**src/rtl/smc_if.sv**
```systemverilog
// Handshake/operand bundle for serial_mag_comp.
// master: start, a, b, signed_mode out; busy, done, gt, lt, eq in.
// slave : the comparator side of the same signals.
interface smc_if #(
    parameter int unsigned WIDTH = 8
);
    logic             start;
    logic [WIDTH-1:0] a;
    logic [WIDTH-1:0] b;
    logic             signed_mode;
    logic             busy;
    logic             done;
    logic             gt;
    logic             lt;
    logic             eq;

    modport master (
        output start, a, b, signed_mode,
        input  busy, done, gt, lt, eq
    );

    modport slave (
        input  start, a, b, signed_mode,
        output busy, done, gt, lt, eq
    );
endinterface

```
**src/rtl/serial_mag_comp.sv**
```systemverilog
// Multi-cycle magnitude comparator: compares two WIDTH-bit operands MSB-first,
// DIGIT bits per clock, exiting at the first differing digit.
// Ports:
//   clk, rst_n   - clock, asynchronous active-low reset
//   bus (slave)  - start/a/b/signed_mode in; busy/done/gt/lt/eq out (registered)
module serial_mag_comp #(
    parameter int unsigned WIDTH = 8,
    parameter int unsigned DIGIT = 1
) (
    input  logic clk,
    input  logic rst_n,
    smc_if.slave bus
);

    localparam int unsigned NDIG  = (DIGIT == 0) ? 1 : WIDTH / DIGIT;
    localparam int unsigned CNT_W = (NDIG > 1) ? $clog2(NDIG) : 1;

    localparam logic [1:0] S_IDLE = 2'd0;
    localparam logic [1:0] S_RUN  = 2'd1;
    localparam logic [1:0] S_DONE = 2'd2;

    // Reject operand/digit combinations that do not split evenly.
    if (WIDTH < 2 || DIGIT == 0 || (WIDTH % DIGIT) != 0) begin : g_param_check
        $error("serial_mag_comp: WIDTH must be >= 2 and a multiple of DIGIT");
    end

    logic [1:0]       state_q, state_d;
    logic [WIDTH-1:0] sa_q, sa_d;
    logic [WIDTH-1:0] sb_q, sb_d;
    logic [CNT_W-1:0] cnt_q, cnt_d;
    logic             busy_q, busy_d;
    logic             done_q, done_d;
    logic             gt_q, gt_d;
    logic             lt_q, lt_d;
    logic             eq_q, eq_d;

    logic [WIDTH-1:0] msb_flip;
    logic [DIGIT-1:0] da;
    logic [DIGIT-1:0] db;

    // Flipping both MSBs maps two's-complement to offset binary, so an
    // unsigned digit compare yields the signed ordering.
    assign msb_flip = {bus.signed_mode, {(WIDTH-1){1'b0}}};
    assign da       = sa_q[WIDTH-1 -: DIGIT];
    assign db       = sb_q[WIDTH-1 -: DIGIT];

    // Next-state and output logic.
    always_comb begin
        state_d = state_q;
        sa_d    = sa_q;
        sb_d    = sb_q;
        cnt_d   = cnt_q;
        busy_d  = busy_q;
        done_d  = 1'b0;
        gt_d    = gt_q;
        lt_d    = lt_q;
        eq_d    = eq_q;

        case (state_q)
            S_IDLE: begin
                if (bus.start) begin
                    sa_d    = bus.a ^ msb_flip;
                    sb_d    = bus.b ^ msb_flip;
                    gt_d    = 1'b0;
                    lt_d    = 1'b0;
                    eq_d    = 1'b0;
                    cnt_d   = '0;
                    busy_d  = 1'b1;
                    state_d = S_RUN;
                end
            end
            S_RUN: begin
                if (da > db) begin
                    gt_d    = 1'b1;
                    done_d  = 1'b1;
                    busy_d  = 1'b0;
                    state_d = S_DONE;
                end else if (da < db) begin
                    lt_d    = 1'b1;
                    done_d  = 1'b1;
                    busy_d  = 1'b0;
                    state_d = S_DONE;
                end else if (cnt_q == CNT_W'(NDIG - 1)) begin
                    eq_d    = 1'b1;
                    done_d  = 1'b1;
                    busy_d  = 1'b0;
                    state_d = S_DONE;
                end else begin
                    sa_d  = sa_q << DIGIT;
                    sb_d  = sb_q << DIGIT;
                    cnt_d = cnt_q + CNT_W'(1);
                end
            end
            S_DONE: begin
                state_d = S_IDLE;
            end
            default: begin
                state_d = S_IDLE;
                busy_d  = 1'b0;
            end
        endcase
    end

    // State and output registers.
    always_ff @(posedge clk or negedge rst_n) begin
        if (!rst_n) begin
            state_q <= S_IDLE;
            sa_q    <= '0;
            sb_q    <= '0;
            cnt_q   <= '0;
            busy_q  <= 1'b0;
            done_q  <= 1'b0;
            gt_q    <= 1'b0;
            lt_q    <= 1'b0;
            eq_q    <= 1'b0;
        end else begin
            state_q <= state_d;
            sa_q    <= sa_d;
            sb_q    <= sb_d;
            cnt_q   <= cnt_d;
            busy_q  <= busy_d;
            done_q  <= done_d;
            gt_q    <= gt_d;
            lt_q    <= lt_d;
            eq_q    <= eq_d;
        end
    end

    assign bus.busy = busy_q;
    assign bus.done = done_q;
    assign bus.gt   = gt_q;
    assign bus.lt   = lt_q;
    assign bus.eq   = eq_q;

endmodule

```
**src/flat_wrapper.sv**
```systemverilog
// flat-port wrapper written by rule: the top's interface ports become plain ports
module serial_mag_comp_flat 
#(
    parameter int unsigned WIDTH = 8,
    parameter int unsigned DIGIT = 1
)
  (clk, rst_n, bus_start, bus_a, bus_b, bus_signed_mode, bus_busy, bus_done, bus_gt, bus_lt, bus_eq);
  smc_if #(.WIDTH(WIDTH)) bus_i ();
  input  logic clk;
  input  logic rst_n;
  input wire logic [$bits(bus_i.start)-1:0] bus_start;
  input wire logic [$bits(bus_i.a)-1:0] bus_a;
  input wire logic [$bits(bus_i.b)-1:0] bus_b;
  input wire logic [$bits(bus_i.signed_mode)-1:0] bus_signed_mode;
  output wire logic [$bits(bus_i.busy)-1:0] bus_busy;
  output wire logic [$bits(bus_i.done)-1:0] bus_done;
  output wire logic [$bits(bus_i.gt)-1:0] bus_gt;
  output wire logic [$bits(bus_i.lt)-1:0] bus_lt;
  output wire logic [$bits(bus_i.eq)-1:0] bus_eq;
  assign bus_i.start = bus_start;
  assign bus_i.a = bus_a;
  assign bus_i.b = bus_b;
  assign bus_i.signed_mode = bus_signed_mode;
  assign bus_busy = bus_i.busy;
  assign bus_done = bus_i.done;
  assign bus_gt = bus_i.gt;
  assign bus_lt = bus_i.lt;
  assign bus_eq = bus_i.eq;
  serial_mag_comp #(.WIDTH(WIDTH), .DIGIT(DIGIT)) u_core (.clk(clk), .rst_n(rst_n), .bus(bus_i));
endmodule
```
**config.mk**
```make
export PLATFORM = ihp-sg13g2
export DESIGN_NAME = serial_mag_comp_flat
export DESIGN_NICKNAME = d
export VERILOG_FILES = /design/src/rtl/smc_if.sv /design/src/rtl/serial_mag_comp.sv /design/src/flat_wrapper.sv
export SDC_FILE = /design/constraint.sdc
export NUM_CORES = 1
export LEC_CHECK = 0
export BUFFER_PORTS_ARGS = -buffer_cell sg13g2_buf_1
export CAP_MARGIN = 20
export CORE_ASPECT_RATIO = 0.8
export CORE_MARGIN = 35
export CORE_UTILIZATION = 40
export CTS_CLUSTER_DIAMETER = 60
export DETAILED_ROUTE_END_ITERATION = 12
export GPL_ROUTABILITY_DRIVEN = 1
export HOLD_SLACK_MARGIN = 0.08
export PLACE_DENSITY = 0.71
export SYNTH_ARGS = -nofsm -noshare
export SYNTH_HDL_FRONTEND = slang
export SYNTH_SLANG_ARGS = --single-unit
```
**constraint.sdc**
```tcl
create_clock -name clk -period 1 [get_ports clk]
set_input_delay 0.3 -clock clk [delete_from_list [all_inputs] [get_ports clk]]
set_output_delay 0.3 -clock clk [all_outputs]
set_load 0.005 [all_outputs]
```
==> metrics, run 1 <==
status=finished, final reports clean; Layout Cells excl Fill=around 150; R2R Setup Slk=0.05 ns; share of layout cells above drive strength 1=17.9%; CTS max path bufs=2; Gate power share=between 30% and 40%; initial DRC count=35; setup_tns=0 ns; Die ar.=0.0212 sq mm; Seq/Total Area, Yosys=between 50% and 60%; Layout Area Growth over Synthesis=16.7%; Power Density=~1500 mW/mm^2; Switching Share=23.0%; Setup violations, final=0; gr usage total=~2.6%; Clk Latency, worst-skew pair=0.20 ns; Crit path largest cell delay=0.22 ns; root buf cell=buf_4; Tcrit/Tclk final=between 90% and 100%; final worst slack=roughly 0.052 ns; WL Metal2=between 2 and 2.5 mm; Required @ worst endpoint=between 1 and 1.5 ns; top post-synthesis cells by count=dfrbpq_1 (26), mux2_1 (20), inv_1 (8), o21ai_1 (8), mux2_2 (7); critical path peak fanout=4; CTS Sinks=26; die width=around 150 microns; synthesized net count=123; share of the synthesized area in the top cell type=a little under three fifths; reg2reg path depth=5; clock-pin slew on the worst setup and hold paths=about 0.050 ns; Synth Instances=slightly above 100; Row Count=17; tapcell count=0; Hold EP=u_core.sa_q[0]; Fill cells=about 330; Vias/cell=roughly 5.7; Final #Nets=170; Final Slew Violations=0; RSZ-0062 raised after global routing=false; peak supply drop=about 0.007 V; Hold Crit Depth=3; Mapped Area=~0.0023 sq mm; # hold bufs at CTS=0; FF-to-FF End=u_core.sb_q[7]; Clk pwr share=between 10% and 20%; Synth warnings=1; synthesized area per cell=between 20 and 25 sq um; critical path cell sequence=nand3_1 -> nand3_1 -> and2_2 -> buf_1 -> mux2_1; CP Launch Type=register; FMAX=~1.1 GHz; core area=0.00540 sq mm; Top Family by Delay on Critical Path=simple AND/OR/NAND/NOR gates; largest net degree at the start of global routing=9; dpl hpwl=3.37 mm; WP data arrival=about 1.0 ns; Synth area leader=dfrbpq_1; drt drc=0; Synth cell types=19; routability cong.=slightly below 0.5; top_reg_cell synth=dfrbpq_1; H-tree levels=2; Metal3 Routed Length=~2 mm; Final min period=between 0.9 and 1 ns; initial antenna violation count=0; Die Span Y=around 140 microns; Metal4 WL=24 microns; final hold vios=0; max-fanout violation count=0; worst clock skew=about 0.0056 ns; detailed-route via count=about 870; CP most frequent cell=nand3_1; total grt overflow=0; final hold slack=~0.27 ns; Resized cells post-CTS=0; DR top layer=Metal4; critical path type=reg -> reg; area occupied by multi-input gates=869 sq um; worst rel slew slack=approximately 93%; Synth area leaders=dfrbpq_1 (56%), mux2_1 (16%), mux2_2 (6.2%); vias in the first global route=942; max cap viols=0; Seq pwr share=a little over half; Setup Fix Bufs, Post-CTS=0; register area=roughly 0.0013 sq mm; count leader, synth=dfrbpq_1; Seq cells post-synth=26; sw power=around 0.93 mW; Pre-antenna DRT Iters=4; post-route ant nets=0; internal power=roughly 3.1 mW; slowest stage cell, crit path=dfrbpq_1; worst-margin pin slew=roughly 0.18 ns; CP Capture Type=register; worst r2r src=u_core.cnt_q[1]; first-pass GRT wire length=between 6 and 7 mm; Antenna diodes=0; dpl ws=~0.016 ns; Initial Util=approximately 42%; I/O Pins=25; LEAKAGE=183 nW; Wirelength per Cell=approximately 27 microns; I/O Buffers=24; Buf/Inv on CP=1; Worst Hold Class=in -> reg; Inst Count DP=roughly 140; CTS tree=done; CTS Buf Count=5; Post-Route WL=just over 4 mm; HP Start=bus_a[0]
[power by group through the flow]
stage | Clock, mW | Sequential, mW | Combinational, mW
final | 0.428 | 2.23 | 1.40
after floorplan | 0 | 2.20 | 1.19
after global routing | 0.482 | 2.26 | 1.50
after global placement | 0 | 2.23 | 1.36
after detailed placement | 0 | 2.25 | 1.38
after CTS | 0.441 | 2.23 | 1.39
[cells in the final DEF (no fill, tap or decap)]
cell type	netlist	routed
and2_2	0	2
nand2_1	4	4
nor2_1	3	3
inv_1	8	10
buf_1	1	36
a22oi_1	5	5
dfrbpq_1	26	24
mux2_2	7	7
nand3_1	5	5
a21oi_1	2	2
nand2b_1	4	4
nand2_2	1	1
xnor2_1	3	3
dfrbpq_2	0	2
buf_4	0	8
mux2_1	20	20
buf_8	1	1
o21ai_1	8	8
nor2b_2	1	1
buf_2	1	5
[per-stage QoR]
stage          util, %  instance area, sq um  power, mW
2_1_floorplan        -                  2270       3.39
3_3_place_gp      47.2                  2550       3.59
3_5_place_dp      47.2                  2550       3.63
4_1_cts           48.8                  2640       4.06
5_1_grt           49.0                  2650       4.25
6_report          49.0                  2650       4.06
[sequential cells by signal, indices dropped and copies added (netlist names)]
signal           flops
u_core.bus.gt        1
u_core.sa_q          8
u_core.sb_q          8
u_core.state_q       2
u_core.bus.lt        1
u_core.bus.eq        1
u_core.bus.busy      1
u_core.bus.done      1
u_core.cnt_q         3
[layout make-up]
class / count / share of cell area [%]
clock inverter: 2 / 0.411
inverter: 8 / 1.64
multi-input combinational: 65 / 32.8
sequential: 26 / 48.3
clock buffer: 6 / 3.02
timing repair buffer: 44 / 13.8
[kinds of logic after synthesis]
logic type / count (synthesis) / share of synthesized area (%)
multiplexers: 27 / 22.2
AND/OR/NAND/NOR: 20 / 7.68
buffers and inverters: 12 / 5.68
AO/OA/AOI/OAI: 15 / 6.39
flip-flops: 26 / 56.2
XOR/XNOR: 3 / 1.92
[how the worst max path moves through the flow]
stage / end / start / slack [ns] / cells past startpoint
floorplan: u_core.cnt_q[0] / u_core.sb_q[7] / -0.02 / 6
global placement: u_core.sb_q[7] / bus_start / 0.04 / 5
detailed placement: u_core.cnt_q[1] / u_core.state_q[0] / 0.02 / 5
CTS: u_core.cnt_q[1] / u_core.state_q[0] / 0.004 / 5
global route: u_core.sa_q[2] / u_core.state_q[0] / 0.002 / 5
finish: u_core.sb_q[7] / u_core.cnt_q[1] / 0.05 / 5
[worst reg2reg max path, delay by kind of cell (launching register included)]
kind	cells	stage delay [ns]
flops	1	0.22
buf+inv	1	0.12
mux	1	0.18
simple gates	3	0.32
[per-layer routing]
metal | vias to the layer above | track usage [%]
Metal1 | 472 | -
Metal2 | 388 | 5.84
Metal3 | 6 | 4.72
Metal4 | 0 | 0
Metal5 | - | 0
No activity file was read; power rests on OpenSTA's default activity.
==> inputs of run 2 (changes only) <==
--- a/config.mk
+++ b/config.mk
@@ -6,8 +6,6 @@
 export NUM_CORES = 1
 export LEC_CHECK = 0
 export BUFFER_PORTS_ARGS = -buffer_cell sg13g2_buf_1
-export CAP_MARGIN = 20
-export CORE_ASPECT_RATIO = 0.8
 export CORE_MARGIN = 35
 export CORE_UTILIZATION = 40
 export CTS_CLUSTER_DIAMETER = 60
==> metrics, run 2 (same netlist as run 1, synthesis figures left out) <==
critical path cell sequence=nand3_1 -> nand3_1 -> and2_1 -> buf_4 -> mux2_2; worst rel slew slack=approximately nine tenths; WL Metal2=between 2 and 2.5 mm; largest net degree at the start of global routing=9; dpl ws=roughly 0.027 ns; Antenna diodes=0; drt drc=0; CP Capture Type=register; CTS max path bufs=2; Required @ worst endpoint=between 1 and 1.5 ns; Tcrit/Tclk final=between 90 and 100%; most frequent cells in the layout=buf_1 (35), dfrbpq_1 (22), mux2_1 (20); CP most frequent cell=nand3_1; final hold slack=around 0.28 ns; share of layout cells above drive strength 1=between 10% and 20%; largest registers=u_core.sa_q: 8 flops, u_core.sb_q: 8 flops, u_core.cnt_q: 3 flops; Setup violations, final=0; I/O Buffers=24; max-fanout violation count=0; Final min period=around 0.95 ns; Clk Latency, worst-skew pair=~0.20 ns; CP Launch Type=register; total grt overflow=0; worst-margin pin slew=0.258 ns; Wirelength per Cell=approximately 28 microns; I/O Pins=25; RSZ-0062 raised after global routing=true; Row Count=19; clock-pin slew on the worst setup and hold paths=~0.050 ns; die width=145 microns; post-route ant nets=0; Die Span Y=between 100 and 150 microns; max cap viols=0; Final #Nets=between 150 and 200; Vias/cell=between 5 and 6; Metal3 Routed Length=1.88 mm; Final Slew Violations=0; root buf cell=buf_4; Die ar.=approximately 0.021 sq mm; first-pass GRT wire length=about 6.7 mm; Pre-antenna DRT Iters=4; Power Density=between 1500 and 2000 mW/mm^2; gr usage total=between 2 and 3%; dpl hpwl=roughly 3.4 mm; CTS tree=done; Final Power=approximately 4 mW; Layout Area Growth over Synthesis=17.0%; H-tree levels=2; final hold vios=0; tapcell count=0; detailed-route via count=approximately 880; CTS Buf Count=5; vias in the first global route=997; most common cell after layout, fill and taps aside=buf_1; Initial Util=42.2%; Worst Hold Class=in -> reg; slowest stage cell, crit path=dfrbpq_2; critical path peak fanout=6; final worst slack=just under 0.05 ns; Crit path largest cell delay=around 0.20 ns; peak supply drop=just over 0.009 V; CTS Sinks=26; status=finished, final reports clean; core area=roughly 0.0054 sq mm; routability cong.=0.506; Post-Route WL=4.22 mm; initial DRC count=58; worst clock skew=approximately 0.0021 ns; initial antenna violation count=0; WP data arrival=1.03 ns; LEAKAGE=185 nW; Metal4 WL=50 microns; critical path type=reg -> reg; FMAX=around 1.1 GHz
## run 2: changes by cell type in the layout (fill, tap and decap cells not counted)
cell / delta
and2_2: -2
buf_2: -2
dfrbpq_2: +2
buf_1: -1
dfrbpq_1: -2
and2_1: +2
buf_4: -1
buf_8: +2
## run 2: stage by stage
stage | setup TNS [ns] | utilization (%) | cell area, sq um | instances
floorplan | -0.0947 | - | 2270 | 103
global placement | 0 | 47.2 | 2540 | 140
detailed placement | 0 | 47.2 | 2540 | 140
CTS | 0 | 48.9 | 2630 | 148
global route | -0.000584 | 49.4 | 2650 | 149
finish | 0 | 49.4 | 2650 | 149
## run 2: where the power goes
part	total [mW]	switching (mW)	internal, mW
clock	0.425	0.223	0.202
sequential	2.24	0.171	2.07
combinational	1.43	0.574	0.860
## run 2: routing by layer
metal   GRT usage [%]  share of wire [%]  vias to the layer above
Metal5              0                  0                        -
Metal1              -                  -                      468
Metal2           6.78                 54                      401
Metal3           4.71                 44                       10
Metal4              0                1.2                        0
## run 2: area by class of cell
| cell class | instances | area [sq um] |
|---|---|---|
| Timing Repair Buffer | 42 | 374 |
| Clock inverter | 2 | 10.9 |
| Clock buffer | 6 | 79.8 |
| Inverter | 8 | 43.5 |
| Multi-Input combinational cell | 65 | 865 |
| Fill cell | 310 | 2720 |
| Sequential cell | 26 | 1280 |
## run 2: what timing repair did
action / 4_1_cts / 5_1_grt
setup endpoints to repair: 0 / 16
setup buffers: 0 / 1
resized for setup: 0 / 5
hold buffers: 0 / 0
## run 2: worst paths after layout
kind,from,to,slack [ns],cells past startpoint
max reg2reg,u_core.cnt_q[1],u_core.sb_q[1],0.05,5
min in group asynchronous,rst_n,u_core.sb_q[7],0.49,1
min reg2reg,u_core.bus.lt,u_core.bus.lt,0.29,2
max,u_core.cnt_q[1],u_core.sb_q[1],0.05,5
max in group asynchronous,rst_n,u_core.bus.gt,0.39,2
min,bus_a[0],u_core.sa_q[0],0.28,3
## run 2: worst max-delay path, delay by kind of cell, from the launching register on
family	cells	cell delay [ns]
multiplexers	1	0.19
buffers and inverters	1	0.13
flip-flops	1	0.20
AND/OR/NAND/NOR	3	0.31
==> inputs of run 3 (changes only) <==
--- a/config.mk
+++ b/config.mk
@@ -6,13 +6,15 @@
 export NUM_CORES = 1
 export LEC_CHECK = 0
 export BUFFER_PORTS_ARGS = -buffer_cell sg13g2_buf_1
+export CELL_PAD_IN_SITES_DETAIL_PLACEMENT = 1
+export CELL_PAD_IN_SITES_GLOBAL_PLACEMENT = 1
 export CORE_MARGIN = 35
 export CORE_UTILIZATION = 40
 export CTS_CLUSTER_DIAMETER = 60
 export DETAILED_ROUTE_END_ITERATION = 12
 export GPL_ROUTABILITY_DRIVEN = 1
 export HOLD_SLACK_MARGIN = 0.08
-export PLACE_DENSITY = 0.71
+export PLACE_DENSITY = 0.82
 export SYNTH_ARGS = -nofsm -noshare
 export SYNTH_HDL_FRONTEND = slang
 export SYNTH_SLANG_ARGS = --single-unit
==> metrics, run 3 (same netlist as run 1, synthesis figures left out) <==
Post-Route WL=4.36 mm; gr usage total=approximately 2.8%; peak supply drop=about 0.0080 V; internal power=between 3 and 4 mW; Setup violations, final=2; final hold slack=between 0.2 and 0.3 ns; Initial Util=a little over two fifths; Final min period=~1 ns; critical path peak fanout=7; Wirelength per Cell=~29 microns; total grt overflow=0; worst-margin pin slew=between 0.2 and 0.25 ns; Row Count=19; dpl ws=between 0.008 and 0.009 ns; CTS tree=done; most common cell after layout, fill and taps aside=buf_1; Pre-antenna DRT Iters=4; # hold bufs at CTS=0; critical path type=reg -> reg; die width=145 microns; CP Launch Type=register; largest net degree at the start of global routing=9; Crit path largest cell delay=roughly 0.22 ns; Switching Share=23.6%; most frequent cells in the layout=buf_1 (36), dfrbpq_1 (23), mux2_1 (20); sw power=0.963 mW; Final #Nets=approximately 170; WP data arrival=between 1 and 1.5 ns; critical path cell sequence=nand3_1 -> nand3_1 -> and2_1 -> buf_4 -> mux2_2; slowest stage cell, crit path=dfrbpq_1; share of layout cells above drive strength 1=~17%; final worst slack=-0.00632 ns; RSZ-0062 raised after global routing=true; Clk pwr share=10.5%; final hold vios=0; CTS max path bufs=2; FMAX=between 0.9 and 1 GHz; worst rel slew slack=between 90 and 100%; Required @ worst endpoint=1.07 ns; Power Density=about 1600 mW/mm^2; initial antenna violation count=0; detailed-route via count=860; LEAKAGE=171 nW; Antenna diodes=0; Clk Latency, worst-skew pair=0.19 ns; I/O Pins=25; max cap viols=0; Layout Cells excl Fill=149; root buf cell=buf_4; Final Slew Violations=0; tapcell count=0; largest registers=u_core.sa_q: 8 flops, u_core.sb_q: 8 flops, u_core.cnt_q: 3 flops; CTS Buf Count=5; drt drc=0; I/O Buffers=24; Worst Hold Class=in -> reg; Gate power share=34.8%; post-route ant nets=0; initial DRC count=14; CTS Sinks=26; routability cong.=0.497; Tcrit/Tclk final=101%; violated checks=negative setup slack; CP most frequent cell=nand3_1; clock-pin slew on the worst setup and hold paths=about 0.050 ns; H-tree levels=2; Die Span Y=145 microns; status=finished, violations left; Vias/cell=approximately 5.8; worst clock skew=about 0.0077 ns; Layout Area Growth over Synthesis=15.0%; max-fanout violation count=0; CP Capture Type=register; Seq pwr share=a little over half; Die ar.=0.0211 sq mm; Inst Count DP=140; first-pass GRT wire length=between 6 and 7 mm; Top Family by Delay on Critical Path=simple AND/OR/NAND/NOR gates; vias in the first global route=between 900 and 1,000; dpl hpwl=around 3.5 mm; core area=0.00538 sq mm; Buf/Inv on CP=1
[run 3: cell count changes in the layout (fill, tap and decap cells not counted)]
cell      delta
dfrbpq_2     -1
buf_1        +1
and2_1       -1
and2_2       +1
buf_8        -3
buf_2        +2
dfrbpq_1     +1
[run 3: final cells by class]
type / count / area [sq um]
fill: 368 / 2770
sequential: 26 / 1280
multi-input combinational: 65 / 867
timing repair buffer: 42 / 328
clock buffer: 6 / 79.8
inverter: 8 / 43.5
clock inverter: 2 / 10.9
[run 3: power by group through the flow]
stage	sequential (mW)	combinational (mW)	clock (mW)
global placement	2.23	1.34	0
detailed placement	2.25	1.40	0
finish	2.23	1.42	0.428
floorplan	2.20	1.19	0
global route	2.27	1.54	0.470
CTS	2.24	1.41	0.436
[run 3: per-stage QoR]
step / utilization, % / power (mW) / instance area (sq um) / TNS (ns)
6_report: 48.5 / 4.08 / 2610 / -0.00640
5_1_grt: 48.5 / 4.29 / 2610 / -0.160
4_1_cts: 48.1 / 4.08 / 2590 / 0
3_5_place_dp: 46.5 / 3.66 / 2500 / 0
3_3_place_gp: 46.5 / 3.57 / 2500 / 0
2_1_floorplan: - / 3.39 / 2270 / -0.0947
[run 3: what timing repair did]
| action | in CTS | in global routing |
|---|---|---|
| endpoints found under the hold margin | 0 | 0 |
| setup endpoints to repair | 0 | 13 |
| setup buffers | 0 | 1 |
| resized for setup | 0 | 5 |
[run 3: worst paths after layout]
| check | startpoint | to | slack, ns | depth (start not counted) |
|---|---|---|---|---|
| max | u_core.cnt_q[1] | u_core.sb_q[3] | -0.006 | 5 |
| min | bus_a[0] | u_core.sa_q[0] | 0.28 | 3 |
| max reg2reg | u_core.cnt_q[1] | u_core.sb_q[3] | -0.006 | 5 |
| min reg2reg | u_core.bus.eq | u_core.bus.eq | 0.29 | 2 |
| max in group asynchronous | rst_n | u_core.bus.done | 0.34 | 2 |
| min in group asynchronous | rst_n | u_core.state_q[0] | 0.35 | 1 |
[run 3: layer usage]
layer | wire [microns] | vias to the layer above | track usage [%]
Metal2 | 2460 | 384 | 6.70
Metal1 | - | 467 | -
Metal3 | 1870 | 9 | 4.71
Metal4 | 32 | 0 | 0
Metal5 | 0 | - | 0
[run 3: tightest hold or removal path: cells and delay by family]
family / cells / cell delay, ns
buffers and inverters: 2 / 0.08
AOI/OAI and AO/OA: 1 / 0.06
